===== src/rtl/mem_request_arbiter_pkg.sv =====
// Shared types for the CPU-side memory request arbiter and the SPI memory controller.
// Latency: n/a (types only).
// Backpressure: n/a (types only).
package mem_request_arbiter_pkg;

  typedef enum logic [1:0] {
    TYPE_IMEM_READ  = 2'd0,
    TYPE_DMEM_READ  = 2'd1,
    TYPE_DMEM_WRITE = 2'd2
  } mem_type_t;

  typedef enum logic [1:0] {
    ST_IDLE  = 2'd0,
    ST_ISSUE = 2'd1,
    ST_WAIT  = 2'd2
  } arb_state_t;

  typedef enum logic {
    PORT_IMEM = 1'b0,
    PORT_DMEM = 1'b1
  } port_t;

endpackage


===== src/rtl/mem_request_arbiter_if.sv =====
// Bundle of the fetch port, data port and controller-side request/response signals.
// Latency: n/a (wiring only).
// Backpressure: requests are levels held until ack; controller stalls via mem_busy_in.
interface mem_request_arbiter_if;
  import mem_request_arbiter_pkg::*;

  // CPU instruction-fetch port
  logic        imem_req_in;
  logic [15:0] imem_addr_in;
  logic [15:0] imem_data_out;
  logic        imem_ack_out;
  // CPU data load/store port
  logic        dmem_req_in;
  logic        dmem_we_in;
  logic [15:0] dmem_addr_in;
  logic [7:0]  dmem_wdata_in;
  logic [7:0]  dmem_rdata_out;
  logic        dmem_ack_out;
  // SPI memory controller request/response
  logic [15:0] mem_addr_out;
  logic        mem_addr_valid_out;
  mem_type_t   mem_type_out;
  logic [7:0]  mem_wdata_out;
  logic        mem_busy_in;
  logic [15:0] flash_data_in;
  logic        flash_data_valid_in;
  logic [7:0]  psram_data_in;
  logic        psram_data_valid_in;

  // Arbiter side: serves both CPU ports and drives the controller.
  modport master (
    input  imem_req_in, imem_addr_in, dmem_req_in, dmem_we_in, dmem_addr_in, dmem_wdata_in,
           mem_busy_in, flash_data_in, flash_data_valid_in, psram_data_in, psram_data_valid_in,
    output imem_data_out, imem_ack_out, dmem_rdata_out, dmem_ack_out,
           mem_addr_out, mem_addr_valid_out, mem_type_out, mem_wdata_out
  );

  // Environment side: CPU ports plus the memory controller.
  modport slave (
    output imem_req_in, imem_addr_in, dmem_req_in, dmem_we_in, dmem_addr_in, dmem_wdata_in,
           mem_busy_in, flash_data_in, flash_data_valid_in, psram_data_in, psram_data_valid_in,
    input  imem_data_out, imem_ack_out, dmem_rdata_out, dmem_ack_out,
           mem_addr_out, mem_addr_valid_out, mem_type_out, mem_wdata_out
  );

endinterface


===== src/rtl/mem_request_arbiter.sv =====
// Merges CPU fetch and data ports onto one SPI controller request; one-word fetch hit register.
// Latency: hit ack 1 cycle after req; SPI grant 1 cycle after req, ack 1 cycle after data/busy-drop.
// Backpressure: no grant while mem_busy_in is high; requests stay pending (level) until acked.
module mem_request_arbiter
  import mem_request_arbiter_pkg::*;
#(
  parameter bit DMEM_PRIORITY = 1'b1,
  parameter bit HIT_REG_EN    = 1'b1
) (
  input  logic                  clk_in,
  input  logic                  reset_in,
  mem_request_arbiter_if.master bus
);

  arb_state_t  state;
  arb_state_t  state_nxt;
  port_t       last_grant;
  logic        hit_valid;
  logic [15:0] hit_addr;
  logic [15:0] hit_data;

  logic [15:0] imem_word_addr;
  logic        imem_pend;
  logic        dmem_pend;
  logic        hit_now;
  logic        grant_imem;
  logic        grant_dmem;
  logic        issue_done;
  logic        iack_now;
  logic        dack_rd_now;
  logic        dack_wr_now;

  // Flash is word addressed: the low byte-address bit never reaches the controller.
  assign imem_word_addr = bus.imem_addr_in & 16'hFFFE;

  // A request still high during its own ack cycle is the tail of the request just served.
  assign imem_pend = bus.imem_req_in && !bus.imem_ack_out;
  assign dmem_pend = bus.dmem_req_in && !bus.dmem_ack_out;

  // State register
  always_ff @(posedge clk_in or posedge reset_in) begin
    if (reset_in) state <= ST_IDLE;
    else          state <= state_nxt;
  end

  // Next state plus one-cycle control strobes for the datapath
  always_comb begin
    state_nxt   = state;
    hit_now     = 1'b0;
    grant_imem  = 1'b0;
    grant_dmem  = 1'b0;
    issue_done  = 1'b0;
    iack_now    = 1'b0;
    dack_rd_now = 1'b0;
    dack_wr_now = 1'b0;
    unique case (state)
      ST_IDLE: begin
        // Hit check is independent of the controller, so it may overlap a dmem grant.
        hit_now = HIT_REG_EN && imem_pend && hit_valid && (imem_word_addr == hit_addr);
        if (!bus.mem_busy_in) begin
          if (dmem_pend && (!imem_pend || hit_now || DMEM_PRIORITY || (last_grant == PORT_IMEM)))
            grant_dmem = 1'b1;
          else if (imem_pend && !hit_now)
            grant_imem = 1'b1;
        end
        if (grant_dmem || grant_imem) state_nxt = ST_ISSUE;
      end
      ST_ISSUE: begin
        if (bus.mem_busy_in) begin
          issue_done = 1'b1;
          state_nxt  = ST_WAIT;
        end
      end
      ST_WAIT: begin
        unique case (bus.mem_type_out)
          TYPE_IMEM_READ:  iack_now    = bus.flash_data_valid_in;
          TYPE_DMEM_READ:  dack_rd_now = bus.psram_data_valid_in;
          TYPE_DMEM_WRITE: dack_wr_now = !bus.mem_busy_in;
          default:         state_nxt   = ST_IDLE;
        endcase
        if (iack_now || dack_rd_now || dack_wr_now) state_nxt = ST_IDLE;
      end
      default: state_nxt = ST_IDLE;
    endcase
  end

  // Registered outputs, grant bookkeeping and the fetch hit register
  always_ff @(posedge clk_in or posedge reset_in) begin
    if (reset_in) begin
      bus.imem_data_out      <= '0;
      bus.imem_ack_out       <= 1'b0;
      bus.dmem_rdata_out     <= '0;
      bus.dmem_ack_out       <= 1'b0;
      bus.mem_addr_out       <= '0;
      bus.mem_addr_valid_out <= 1'b0;
      bus.mem_type_out       <= TYPE_IMEM_READ;
      bus.mem_wdata_out      <= '0;
      last_grant             <= PORT_IMEM;
      hit_valid              <= 1'b0;
      hit_addr               <= '0;
      hit_data               <= '0;
    end else begin
      bus.imem_ack_out <= hit_now || iack_now;
      bus.dmem_ack_out <= dack_rd_now || dack_wr_now;

      if (hit_now) bus.imem_data_out <= hit_data;
      if (iack_now) begin
        bus.imem_data_out <= bus.flash_data_in;
        if (HIT_REG_EN) begin
          hit_valid <= 1'b1;
          hit_addr  <= bus.mem_addr_out;
          hit_data  <= bus.flash_data_in;
        end
      end
      if (dack_rd_now) bus.dmem_rdata_out <= bus.psram_data_in;

      if (grant_dmem) begin
        bus.mem_addr_out       <= bus.dmem_addr_in;
        bus.mem_type_out       <= bus.dmem_we_in ? TYPE_DMEM_WRITE : TYPE_DMEM_READ;
        bus.mem_wdata_out      <= bus.dmem_wdata_in;
        bus.mem_addr_valid_out <= 1'b1;
        last_grant             <= PORT_DMEM;
      end else if (grant_imem) begin
        bus.mem_addr_out       <= imem_word_addr;
        bus.mem_type_out       <= TYPE_IMEM_READ;
        bus.mem_addr_valid_out <= 1'b1;
        last_grant             <= PORT_IMEM;
      end

      // Controller has accepted the request once it reports busy.
      if (issue_done) bus.mem_addr_valid_out <= 1'b0;
    end
  end

endmodule


===== src/flat_wrapper.sv =====
// flat-port wrapper written by rule: the top's interface ports become plain ports
module mem_request_arbiter_flat import mem_request_arbiter_pkg::*;
#(
  parameter bit DMEM_PRIORITY = 1'b1,
  parameter bit HIT_REG_EN    = 1'b1
)
  (clk_in, reset_in, bus_imem_req_in, bus_imem_addr_in, bus_dmem_req_in, bus_dmem_we_in, bus_dmem_addr_in, bus_dmem_wdata_in, bus_mem_busy_in, bus_flash_data_in, bus_flash_data_valid_in, bus_psram_data_in, bus_psram_data_valid_in, bus_imem_data_out, bus_imem_ack_out, bus_dmem_rdata_out, bus_dmem_ack_out, bus_mem_addr_out, bus_mem_addr_valid_out, bus_mem_type_out, bus_mem_wdata_out);
  mem_request_arbiter_if bus_i ();
  input  logic clk_in;
  input  logic reset_in;
  input wire logic [$bits(bus_i.imem_req_in)-1:0] bus_imem_req_in;
  input wire logic [$bits(bus_i.imem_addr_in)-1:0] bus_imem_addr_in;
  input wire logic [$bits(bus_i.dmem_req_in)-1:0] bus_dmem_req_in;
  input wire logic [$bits(bus_i.dmem_we_in)-1:0] bus_dmem_we_in;
  input wire logic [$bits(bus_i.dmem_addr_in)-1:0] bus_dmem_addr_in;
  input wire logic [$bits(bus_i.dmem_wdata_in)-1:0] bus_dmem_wdata_in;
  input wire logic [$bits(bus_i.mem_busy_in)-1:0] bus_mem_busy_in;
  input wire logic [$bits(bus_i.flash_data_in)-1:0] bus_flash_data_in;
  input wire logic [$bits(bus_i.flash_data_valid_in)-1:0] bus_flash_data_valid_in;
  input wire logic [$bits(bus_i.psram_data_in)-1:0] bus_psram_data_in;
  input wire logic [$bits(bus_i.psram_data_valid_in)-1:0] bus_psram_data_valid_in;
  output wire logic [$bits(bus_i.imem_data_out)-1:0] bus_imem_data_out;
  output wire logic [$bits(bus_i.imem_ack_out)-1:0] bus_imem_ack_out;
  output wire logic [$bits(bus_i.dmem_rdata_out)-1:0] bus_dmem_rdata_out;
  output wire logic [$bits(bus_i.dmem_ack_out)-1:0] bus_dmem_ack_out;
  output wire logic [$bits(bus_i.mem_addr_out)-1:0] bus_mem_addr_out;
  output wire logic [$bits(bus_i.mem_addr_valid_out)-1:0] bus_mem_addr_valid_out;
  output wire logic [$bits(bus_i.mem_type_out)-1:0] bus_mem_type_out;
  output wire logic [$bits(bus_i.mem_wdata_out)-1:0] bus_mem_wdata_out;
  assign bus_i.imem_req_in = bus_imem_req_in;
  assign bus_i.imem_addr_in = bus_imem_addr_in;
  assign bus_i.dmem_req_in = bus_dmem_req_in;
  assign bus_i.dmem_we_in = bus_dmem_we_in;
  assign bus_i.dmem_addr_in = bus_dmem_addr_in;
  assign bus_i.dmem_wdata_in = bus_dmem_wdata_in;
  assign bus_i.mem_busy_in = bus_mem_busy_in;
  assign bus_i.flash_data_in = bus_flash_data_in;
  assign bus_i.flash_data_valid_in = bus_flash_data_valid_in;
  assign bus_i.psram_data_in = bus_psram_data_in;
  assign bus_i.psram_data_valid_in = bus_psram_data_valid_in;
  assign bus_imem_data_out = bus_i.imem_data_out;
  assign bus_imem_ack_out = bus_i.imem_ack_out;
  assign bus_dmem_rdata_out = bus_i.dmem_rdata_out;
  assign bus_dmem_ack_out = bus_i.dmem_ack_out;
  assign bus_mem_addr_out = bus_i.mem_addr_out;
  assign bus_mem_addr_valid_out = bus_i.mem_addr_valid_out;
  assign bus_mem_type_out = bus_i.mem_type_out;
  assign bus_mem_wdata_out = bus_i.mem_wdata_out;
  mem_request_arbiter #(.DMEM_PRIORITY(DMEM_PRIORITY), .HIT_REG_EN(HIT_REG_EN)) u_core (.clk_in(clk_in), .reset_in(reset_in), .bus(bus_i));
endmodule

===== config.mk =====
export PLATFORM = asap7
export DESIGN_NAME = mem_request_arbiter_flat
export DESIGN_NICKNAME = d
export VERILOG_FILES = /design/src/rtl/mem_request_arbiter_pkg.sv /design/src/rtl/mem_request_arbiter_if.sv /design/src/rtl/mem_request_arbiter.sv /design/src/flat_wrapper.sv
export SDC_FILE = /design/constraint.sdc
export NUM_CORES = 1
export LEC_CHECK = 0
export BUFFER_PORTS_ARGS = -buffer_cell BUFx4_ASAP7_75t_R
export CAP_MARGIN = 20
export CORE_UTILIZATION = 57
export CORNER = BC
export CTS_BUF_LIST = BUFx2_ASAP7_75t_R
export CTS_CLUSTER_SIZE = 30
export DETAILED_ROUTE_END_ITERATION = 16
export GPL_ROUTABILITY_DRIVEN = 1
export PLACE_DENSITY = 0.84
export SETUP_SLACK_MARGIN = 2.0
export SYNTH_ARGS = -nofsm -noshare
export SYNTH_HDL_FRONTEND = slang
export SYNTH_SLANG_ARGS = --single-unit

===== constraint.sdc =====
# times in ps, capacitances in fF
create_clock -name clk_in -period 240 [get_ports clk_in]
set_input_delay 0 -clock clk_in [delete_from_list [all_inputs] [get_ports clk_in]]
set_output_delay 0 -clock clk_in [all_outputs]
set_load 2 [all_outputs]

==> impl_metrics.toml, run 1 <==
[synth]
synth_common_cells = "89 x OR2x2, 88 x DFFASRHQNx1, 77 x INVx1"
synth_top_cell_by_area = "DFFASRHQNx1"
synth_ff_type = "DFFASRHQNx1"
async_reset_ff_frac = 1.00
yosys.area.top_type_share = 0.475
yosysWarnings = 1
syn_area_per_cell_um2 = 0.139
syn_area_um2 = 70.2
ys_seq_area_frac = 0.475
ys_seq_elements = 88
syn-instance-count = 506
yosysUniqueCellTypes = 23
post-synth-top-count-cell = "OR2x2"
synth.area.top_cells = "DFFASRHQNx1 48%, OR2x2 11%, OA21x2 9.6%"

[worst_setup_path]
crit_chain = "XNOR2x1, OR4x1, OR3x2, OA21x2, OA211x2"
critPathKind = "register to register"
cp-end-kind = "register"
critPathMaxFanout = 20
critPathTopFamily = "compound AO/OA/AOI/OAI gates"
critPathMaxStageDelay_ps = 53
crit_buf_inv = 0
arrival_ps = 276
slowest_stage = "DFFASRHQNx1"
start_kind = "register"
critPathRequiredTime_ps = 286

[routing]
dr_wl_m4_um = 223
drt_pass1_iterations = 4
detail-route-antenna-nets = 0
wl_m2_um = 503
m3RoutedLength_um = 868
drt_iter0_markers = 182
vias = 6025
wl_um = 1670
avgViaCountPerCell = 6.53
routedWlPerCell_um = 1.81
drc_errors = 0

[global_routing]
overflow = 0
groute.usage.overall = 0.121
grt_pass1_wl_um = 2680
grt_max_degree = 52
grt_pass1_vias = 5834

[die]
rows = 40
core-area_um2 = 120
start_util = 0.587
boundaryPins = 125
die_w_um = 13.1
die-area_um2 = 172
die_y_um = 13.1

[timing]
maxSlewHeadroom = 0.715
fin_tns_setup_ps = 0
finalCritPeriodShare = 0.962
hold_violations = 0
setup_viol = 0
min_period_ps = 231
whs_ps = 0.688
rsz0062_at_grt = "false"
finalClockSkew_ps = 4.29
fmax_mhz = 4330
drv_slew = 0
tightest_slew_ps = 91.3

[clock_network]
cts-root-buf = "BUFx2"
cts_setup_buffers = 0
insertion_delay_ps = 49
cts.htree.levels = 3
cts_sinks = 88
path_clk_slew_ps = 30
cts_tree = "done"
cts_made_buffers = 9
clockBufferDepth = 2

[place]
dp_hpwl_um = 1120
io_buffers = 123
routabilityCongestion = 0.562

[run]
cap_violations = 0

[pwr]
ir_drop_mv = 16.4
p_leak_uw = 0.0565
p_per_area_nw_per_um2 = 29300

[layout]
drive_above_1_share = 0.568
nets = 909
antenna_cells = 0
area_delta_synth_final_pct = 40.0

[outcome]
outcome = "complete, no violations"

[hold_path]
hp-class = "input port to asynchronous set/reset pin"
==> logic make-up (layout without fill, tap and decap cells) <==
| family | after synthesis | count (layout) | synth area share |
|---|---|---|---|
| xor+xnor | 15 | 15 | 0.0370 |
| buf+inv | 109 | 358 | 0.0822 |
| flops | 88 | 88 | 0.475 |
| other cells | 1 | 88 | 0.000623 |
| compound gates | 127 | 127 | 0.189 |
| simple gates | 166 | 166 | 0.216 |
==> placed cells by master (no fill, tap or decap), types with 17 or more instances in the layout <==
master / count
AO21x1: 25
OA211x2: 32
OR2x2: 89
OA21x2: 66
OR3x1: 19
NAND2x1: 21
OR5x1: 17
INVx1: 76
DFFASRHQNx1: 88
BUFx4: 123
BUFx2: 138
TIEHIx1: 88
==> layout make-up <==
type	instances	area (um^2)
clock buffer	10	0.729
clock inverter	6	0.365
fill	558	21.3
inverter	77	3.38
multi-input combinational	308	31.0
sequential	88	33.4
tap	80	2.33
tie	88	3.85
timing repair buffer	265	23.2
==> path summary, 6_finish.rpt <==
path,start,slack [ps],cells past startpoint,endpoint
max in group asynchronous,reset_in,205,5,u_core.bus.dmem_rdata_out[3]$_DFFE_PP0P_
hold reg to reg,u_core.hit_valid$_DFFE_PP0P_,38,1,u_core.hit_valid$_DFFE_PP0P_
min in group clk_in,bus_flash_data_in[7],2,5,u_core.hit_data[7]$_DFFE_PP0P_
setup / recovery,u_core.hit_addr[14]$_DFFE_PP0P_,9,5,u_core.bus.mem_addr_out[1]$_DFFE_PP0P_
hold / removal,reset_in,0.7,5,u_core.hit_addr[3]$_DFFE_PP0P_
setup reg to reg,u_core.hit_addr[14]$_DFFE_PP0P_,9,5,u_core.bus.mem_addr_out[1]$_DFFE_PP0P_
==> metrics by stage <==
step	power, uW	instances	utilization	cell area, um^2	setup slack, ps
after global placement	2510	778	0.735	87.8	16.4
after global routing	2970	922	0.822	98.3	7.27
after CTS	2870	904	0.811	97.0	10.5
after floorplan	2150	593	-	74.0	31.2
after detailed placement	2540	778	0.735	87.8	15.0
final	2880	922	0.822	98.3	9.20
==> power by group <==
| group | switching [uW] | leakage (uW) | internal, uW |
|---|---|---|---|
| logic | 656 | 0.0455 | 978 |
| clock network | 185 | 0.000647 | 65.0 |
| registers | 114 | 0.0103 | 884 |
| total | 955 | 0.0565 | 1930 |
==> metal layers <==
| metal | track usage | vias to the layer above | share of wire |
|---|---|---|---|
| M1 | - | 2222 | - |
| M2 | 0.256 | 3196 | 0.30 |
| M3 | 0.262 | 514 | 0.52 |
| M4 | 0.0329 | 93 | 0.13 |
| M5 | 0.0448 | 0 | 0.046 |
| M6 | 0 | 0 | 0 |
| M7 | 0 | - | 0 |
==> worst min-delay path, delay by kind of cell <==
kind,cells,cell delay (ps)
buf+inv,5,77
==> timing repair <==
item                                   CTS  global route
gates resized for setup                  0             0
endpoints found under the hold margin   97            17
hold buffers                           110            18
==> registers in the layout (all words and copies together), names as in the netlist <==
signal                         cells
u_core.bus.dmem_ack_out            1
u_core.bus.dmem_rdata_out          8
u_core.bus.imem_ack_out            1
u_core.bus.imem_data_out          16
u_core.bus.mem_addr_out           16
u_core.bus.mem_addr_valid_out      1
u_core.bus.mem_type_out            2
u_core.bus.mem_wdata_out           8
u_core.hit_addr                   16
u_core.hit_data                   16
u_core.hit_valid                   1
u_core.state                       2
Power figures use the tool's default switching activity.
==> inputs of run 2 (changes only) <==
- CELL_PAD_IN_SITES_DETAIL_PLACEMENT: unset -> 1
- CELL_PAD_IN_SITES_GLOBAL_PLACEMENT: unset -> 1
- CORE_UTILIZATION: 57 -> 44
- PLACE_DENSITY: 0.84 -> 0.83
- SKIP_LAST_GASP: unset -> 1
==> run 2 against run 1 <==
  * Via count is 5.1% higher
  * Die area increased by 25%
  * Sequential share of layout area down 0.73 points
  * Highest routed layer unchanged
  * First-iteration DRC count down 18%
  * Largest power group unchanged
  * Clock skew rose by 0.075 ps
==> impl_metrics.toml, run 2 (same netlist as run 1, synthesis figures left out) <==
[worst_setup_path]
start_kind = "register"
cp-end-kind = "register"
slowest_stage = "DFFASRHQNx1"
crit_start = "u_core.hit_addr[8]$_DFFE_PP0P_"
critPathTopFamily = "simple AND/OR/NAND/NOR gates"
rr_startpoint = "u_core.hit_addr[8]$_DFFE_PP0P_"
crit_buf_inv = 1
critPathMaxStageDelay_ps = 55
arrival_ps = 284
critPathRequiredTime_ps = 288
crit_chain = "XNOR2x1, OR4x1, OR3x2, OA21x2, OA211x2, BUFx2"
critPathMaxFanout = 18
r2r_slack_ps = 4
critPathKind = "register to register"

[routing]
drc_errors = 0
vias = 6335
wl_um = 2210
drt_iter0_markers = 149
routedWlPerCell_um = 2.31
avgViaCountPerCell = 6.63
detail-route-antenna-nets = 0
drt_pass1_iterations = 4

[layout]
nets = 933
drive_above_1_share = 0.579
filler_cell_count = 1259
mostFrequentLayoutCell = "BUFx2"
area_delta_synth_final_pct = 43.1
antenna_cells = 0
final_cell_mix = "164 x BUFx2, 123 x BUFx4, 89 x OR2x2"
seq_area_um2 = 33.4
multiInputGateArea_um2 = 31.1
final_area_um2 = 100

[pwr]
p_leak_uw = 0.0578
ir_drop_mv = 5.70
p_total_uw = 2940
p_per_area_nw_per_um2 = 29300

[global_routing]
grt_max_degree = 89
overflow = 0
grt_pass1_wl_um = 3080
grt_pass1_vias = 6070
groute.usage.overall = 0.113

[timing]
finalCritPeriodShare = 0.983
setup_viol = 0
finalClockSkew_ps = 4.37
min_period_ps = 236
drv_slew = 0
fmax_mhz = 4240
rsz0062_at_grt = "false"
hold_violations = 0
tightest_slew_ps = 142
maxSlewHeadroom = 0.556
fin_tns_setup_ps = 0

[outcome]
outcome = "complete, no violations"

[die]
die_y_um = 14.6
boundaryPins = 125
start_util = 0.449
rows = 46
core-area_um2 = 156
die-area_um2 = 214
die_w_um = 14.6

[clock_network]
cts_setup_buffers = 0
cts_made_buffers = 9
insertion_delay_ps = 50
cts_tree = "done"
ctsResizeCount = 0
cts-root-buf = "BUFx2"
cts_sinks = 88
clockBufferDepth = 2
cts.htree.levels = 3
path_clk_slew_ps = 32

[hold_path]
hold_start = "bus_dmem_wdata_in[1]"
hp-class = "input port to register"

[place]
dp_hpwl_um = 1200
io_buffers = 123
routabilityCongestion = 0.551
postPlaceCellArea_um2 = 88.2

[run]
cap_violations = 0
-- run 2: final timing paths --
check,to,cells after the start
worst max register to register,u_core.bus.mem_addr_out[13]$_DFFE_PP0P_,6
min in group asynchronous,u_core.bus.dmem_rdata_out[0]$_DFFE_PP0P_,6
worst min-delay path,u_core.bus.mem_wdata_out[1]$_DFFE_PP0P_,5
worst min register to register,u_core.hit_valid$_DFFE_PP0P_,1
max in group asynchronous,u_core.bus.imem_data_out[6]$_DFFE_PP0P_,6
worst max-delay path,u_core.bus.mem_addr_out[13]$_DFFE_PP0P_,6
-- run 2: worst register-to-register path, stage delays in order (launching register included) --
cell and delay [ps]:
DFFASRHQNx1 55, XNOR2x1 20, OR4x1 33, OR3x2 45, OA21x2 40, OA211x2 28, BUFx2 14
-- run 2: metal layers --
layer | track usage | vias up | wire [um]
M2 | 0.234 | 3519 | 733
M6 | 0 | 0 | 0
M7 | 0 | - | 0
M5 | 0.0386 | 0 | 70
M3 | 0.242 | 464 | 1180
M4 | 0.0393 | 83 | 228
M1 | - | 2269 | -
-- run 2: cell type report --
cell class | instances | area share
clock buffer | 11 | 0.00798
clock inverter | 3 | 0.00174
inverter | 77 | 0.0337
multi-input combinational | 309 | 0.310
sequential | 88 | 0.332
tap | 92 | 0.0267
tie | 88 | 0.0383
timing repair buffer | 288 | 0.249
-- run 2: what timing repair did --
item,CTS,global route
setup endpoints to repair,0,15
hold endpoints to repair,158,46
hold buffers,112,41
-- run 2: where the power goes --
group / internal [uW] / switching (uW)
Sequential: 884 / 123
Combinational: 989 / 692
Clock: 65.2 / 190
-- run 2: through the flow --
stage	std cells	hold WS [ps]	util	worst slack, ps
floorplan	593	-5.64	-	31.2
global placement	788	11.9	0.564	12.1
detailed placement	788	12.3	0.564	9.88
CTS	914	0.0733	0.623	4.06
global route	956	-0.849	0.643	3.74
finish	956	3.03	0.643	4.09
==> inputs of run 3 (changes only) <==
- RECOVER_POWER: unset -> 25
==> run 3 against run 2 <==
  * Sequential share of layout area barely moved
  * Register-to-register slack barely moved
  * Clock power is essentially flat
  * Sequential power about the same
  * Count of clock-buffer cells in the layout did not move
  * Hold slack unchanged
  * Critical path depth did not move
  * First-iteration DRC count did not move
  * Wire length barely moved
  * Fmax is the same
  * Final cell count is the same
  * Non-clock buffer count unchanged
==> impl_metrics.toml, run 3 (same netlist as run 1, synthesis figures left out) <==
[outcome]
outcome = "complete, no violations"

[layout]
instances_no_fill = 956
drive_above_1_share = 0.578
final_cell_mix = "165 x BUFx2, 123 x BUFx4, 89 x OR2x2"
nets = 933
area_delta_synth_final_pct = 42.9
final_area_um2 = 100
mostFrequentLayoutCell = "BUFx2"
antenna_cells = 0
final_util = 0.642

[routing]
avgViaCountPerCell = 6.63
routedWlPerCell_um = 2.31
drt_pass1_iterations = 4
vias = 6335
wl_um = 2210
drt_iter0_markers = 149
detail-route-antenna-nets = 0
drc_errors = 0

[worst_setup_path]
slowest_stage = "DFFASRHQNx1"
critPathKind = "register to register"
crit_start = "u_core.hit_addr[8]$_DFFE_PP0P_"
critPathMaxFanout = 18
rr_startpoint = "u_core.hit_addr[8]$_DFFE_PP0P_"
reg2reg_depth = 6
critPathTopFamily = "simple AND/OR/NAND/NOR gates"
arrival_ps = 284
r2r_slack_ps = 4
crit_chain = "XNOR2x1, OR4x1, OR3x2, OA21x2, OA211x2, BUFx2"
critPathRequiredTime_ps = 288
cp.depth = 6
crit_end = "u_core.bus.mem_addr_out[13]$_DFFE_PP0P_"
critPathMaxStageDelay_ps = 55
crit_buf_inv = 1
cp-end-kind = "register"
start_kind = "register"
r2r_end = "u_core.bus.mem_addr_out[13]$_DFFE_PP0P_"

[run]
cap_violations = 0

[pwr]
ir_drop_mv = 5.71
p_leak_uw = 0.0577
p_per_area_nw_per_um2 = 29400

[global_routing]
grt_pass1_wl_um = 3080
overflow = 0
groute.usage.overall = 0.113
grt_max_degree = 89
grt_pass1_vias = 6070

[timing]
maxSlewHeadroom = 0.0413
tightest_slew_ps = 307
min_period_ps = 236
finalCritPeriodShare = 0.983
hold_violations = 0
finalClockSkew_ps = 4.37
rsz0062_at_grt = "false"
fin_tns_setup_ps = 0
whs_ps = 3.03
drv_slew = 0
setup_viol = 0
fmax_mhz = 4240

[clock_network]
insertion_delay_ps = 50
cts.htree.levels = 3
path_clk_slew_ps = 32
ctsResizeCount = 0
clockBufferDepth = 2
cts-root-buf = "BUFx2"
cts_made_buffers = 9
cts_setup_buffers = 0
cts_sinks = 88
cts_tree = "done"

[hold_path]
hp-class = "input port to register"

[place]
routabilityCongestion = 0.551
postPlaceCellArea_um2 = 88.2
dp_hpwl_um = 1200
placed_cells = 788
io_buffers = 123

[die]
die_w_um = 14.6
start_util = 0.449
boundaryPins = 125
core-area_um2 = 156
die-area_um2 = 214
rows = 46
die_y_um = 14.6
==> run 3: cell types whose count changed in the layout (fill, tap and decap cells not counted) <==
cell    before  now
BUFx6f       5    4
INVx1       76   77
BUFx2      164  165
INVx2        4    3
==> run 3: repair_timing <==
item                                    in CTS  in global routing
hold buffers                               112                 41
hold endpoints to repair                   158                 46
endpoints found under the setup margin       0                 15
==> run 3: cell type report <==
class | instances | area, um^2
Timing Repair Buffer | 288 | 25.0
Tap cell | 92 | 2.68
Fill cell | 1257 | 55.9
Tie cell | 88 | 3.85
Sequential cell | 88 | 33.4
Clock inverter | 3 | 0.175
Clock buffer | 11 | 0.802
Multi-Input combinational cell | 309 | 31.1
Inverter | 77 | 3.37
==> run 3: layer usage <==
layer / wire length, um / GRT usage / vias to the layer above
M7: 0 / 0 / -
M6: 0 / 0 / 0
M5: 70 / 0.0386 / 0
M4: 228 / 0.0393 / 83
M3: 1180 / 0.242 / 464
M2: 733 / 0.234 / 3519
M1: - / - / 2269
==> run 3: worst min-delay path by stage <==
stage                               startpoint                                 endpoint  slack (ps)  cells past startpoint
after floorplan                 bus_dmem_we_in   u_core.bus.mem_type_out[0]$_DFFE_PP0P_          -6                      1
after global placement          bus_dmem_we_in   u_core.bus.mem_type_out[0]$_DFFE_PP0P_          12                      2
after detailed placement        bus_dmem_we_in   u_core.bus.mem_type_out[0]$_DFFE_PP0P_          12                      2
after CTS                  bus_dmem_addr_in[4]   u_core.bus.mem_addr_out[4]$_DFFE_PP0P_        0.07                      4
after global routing       bus_imem_addr_in[9]   u_core.bus.mem_addr_out[9]$_DFFE_PP0P_        -0.8                      4
final                     bus_dmem_wdata_in[1]  u_core.bus.mem_wdata_out[1]$_DFFE_PP0P_           3                      5
==> run 3: stage by stage <==
step	worst slack, ps	power, uW
floorplan	31.2	2150
global placement	12.1	2530
detailed placement	9.88	2550
CTS	4.06	2880
global route	3.74	3030
finish	4.09	2950
==> run 3: power breakdown <==
group | switching [uW] | total (uW) | leakage [uW] | internal [uW]
sequential | 123 | 1010 | 0.0103 | 886
combinational | 692 | 1680 | 0.0467 | 989
clock | 190 | 255 | 0.000576 | 65.2
total | 1010 | 2950 | 0.0577 | 1940
==> run 3: worst reg2reg max path, stage by stage, from the launching register on <==
cell and delay [ps]:
DFFASRHQNx1 55, XNOR2x1 20, OR4x1 33, OR3x2 45
OA21x2 40, OA211x2 28, BUFx2 14
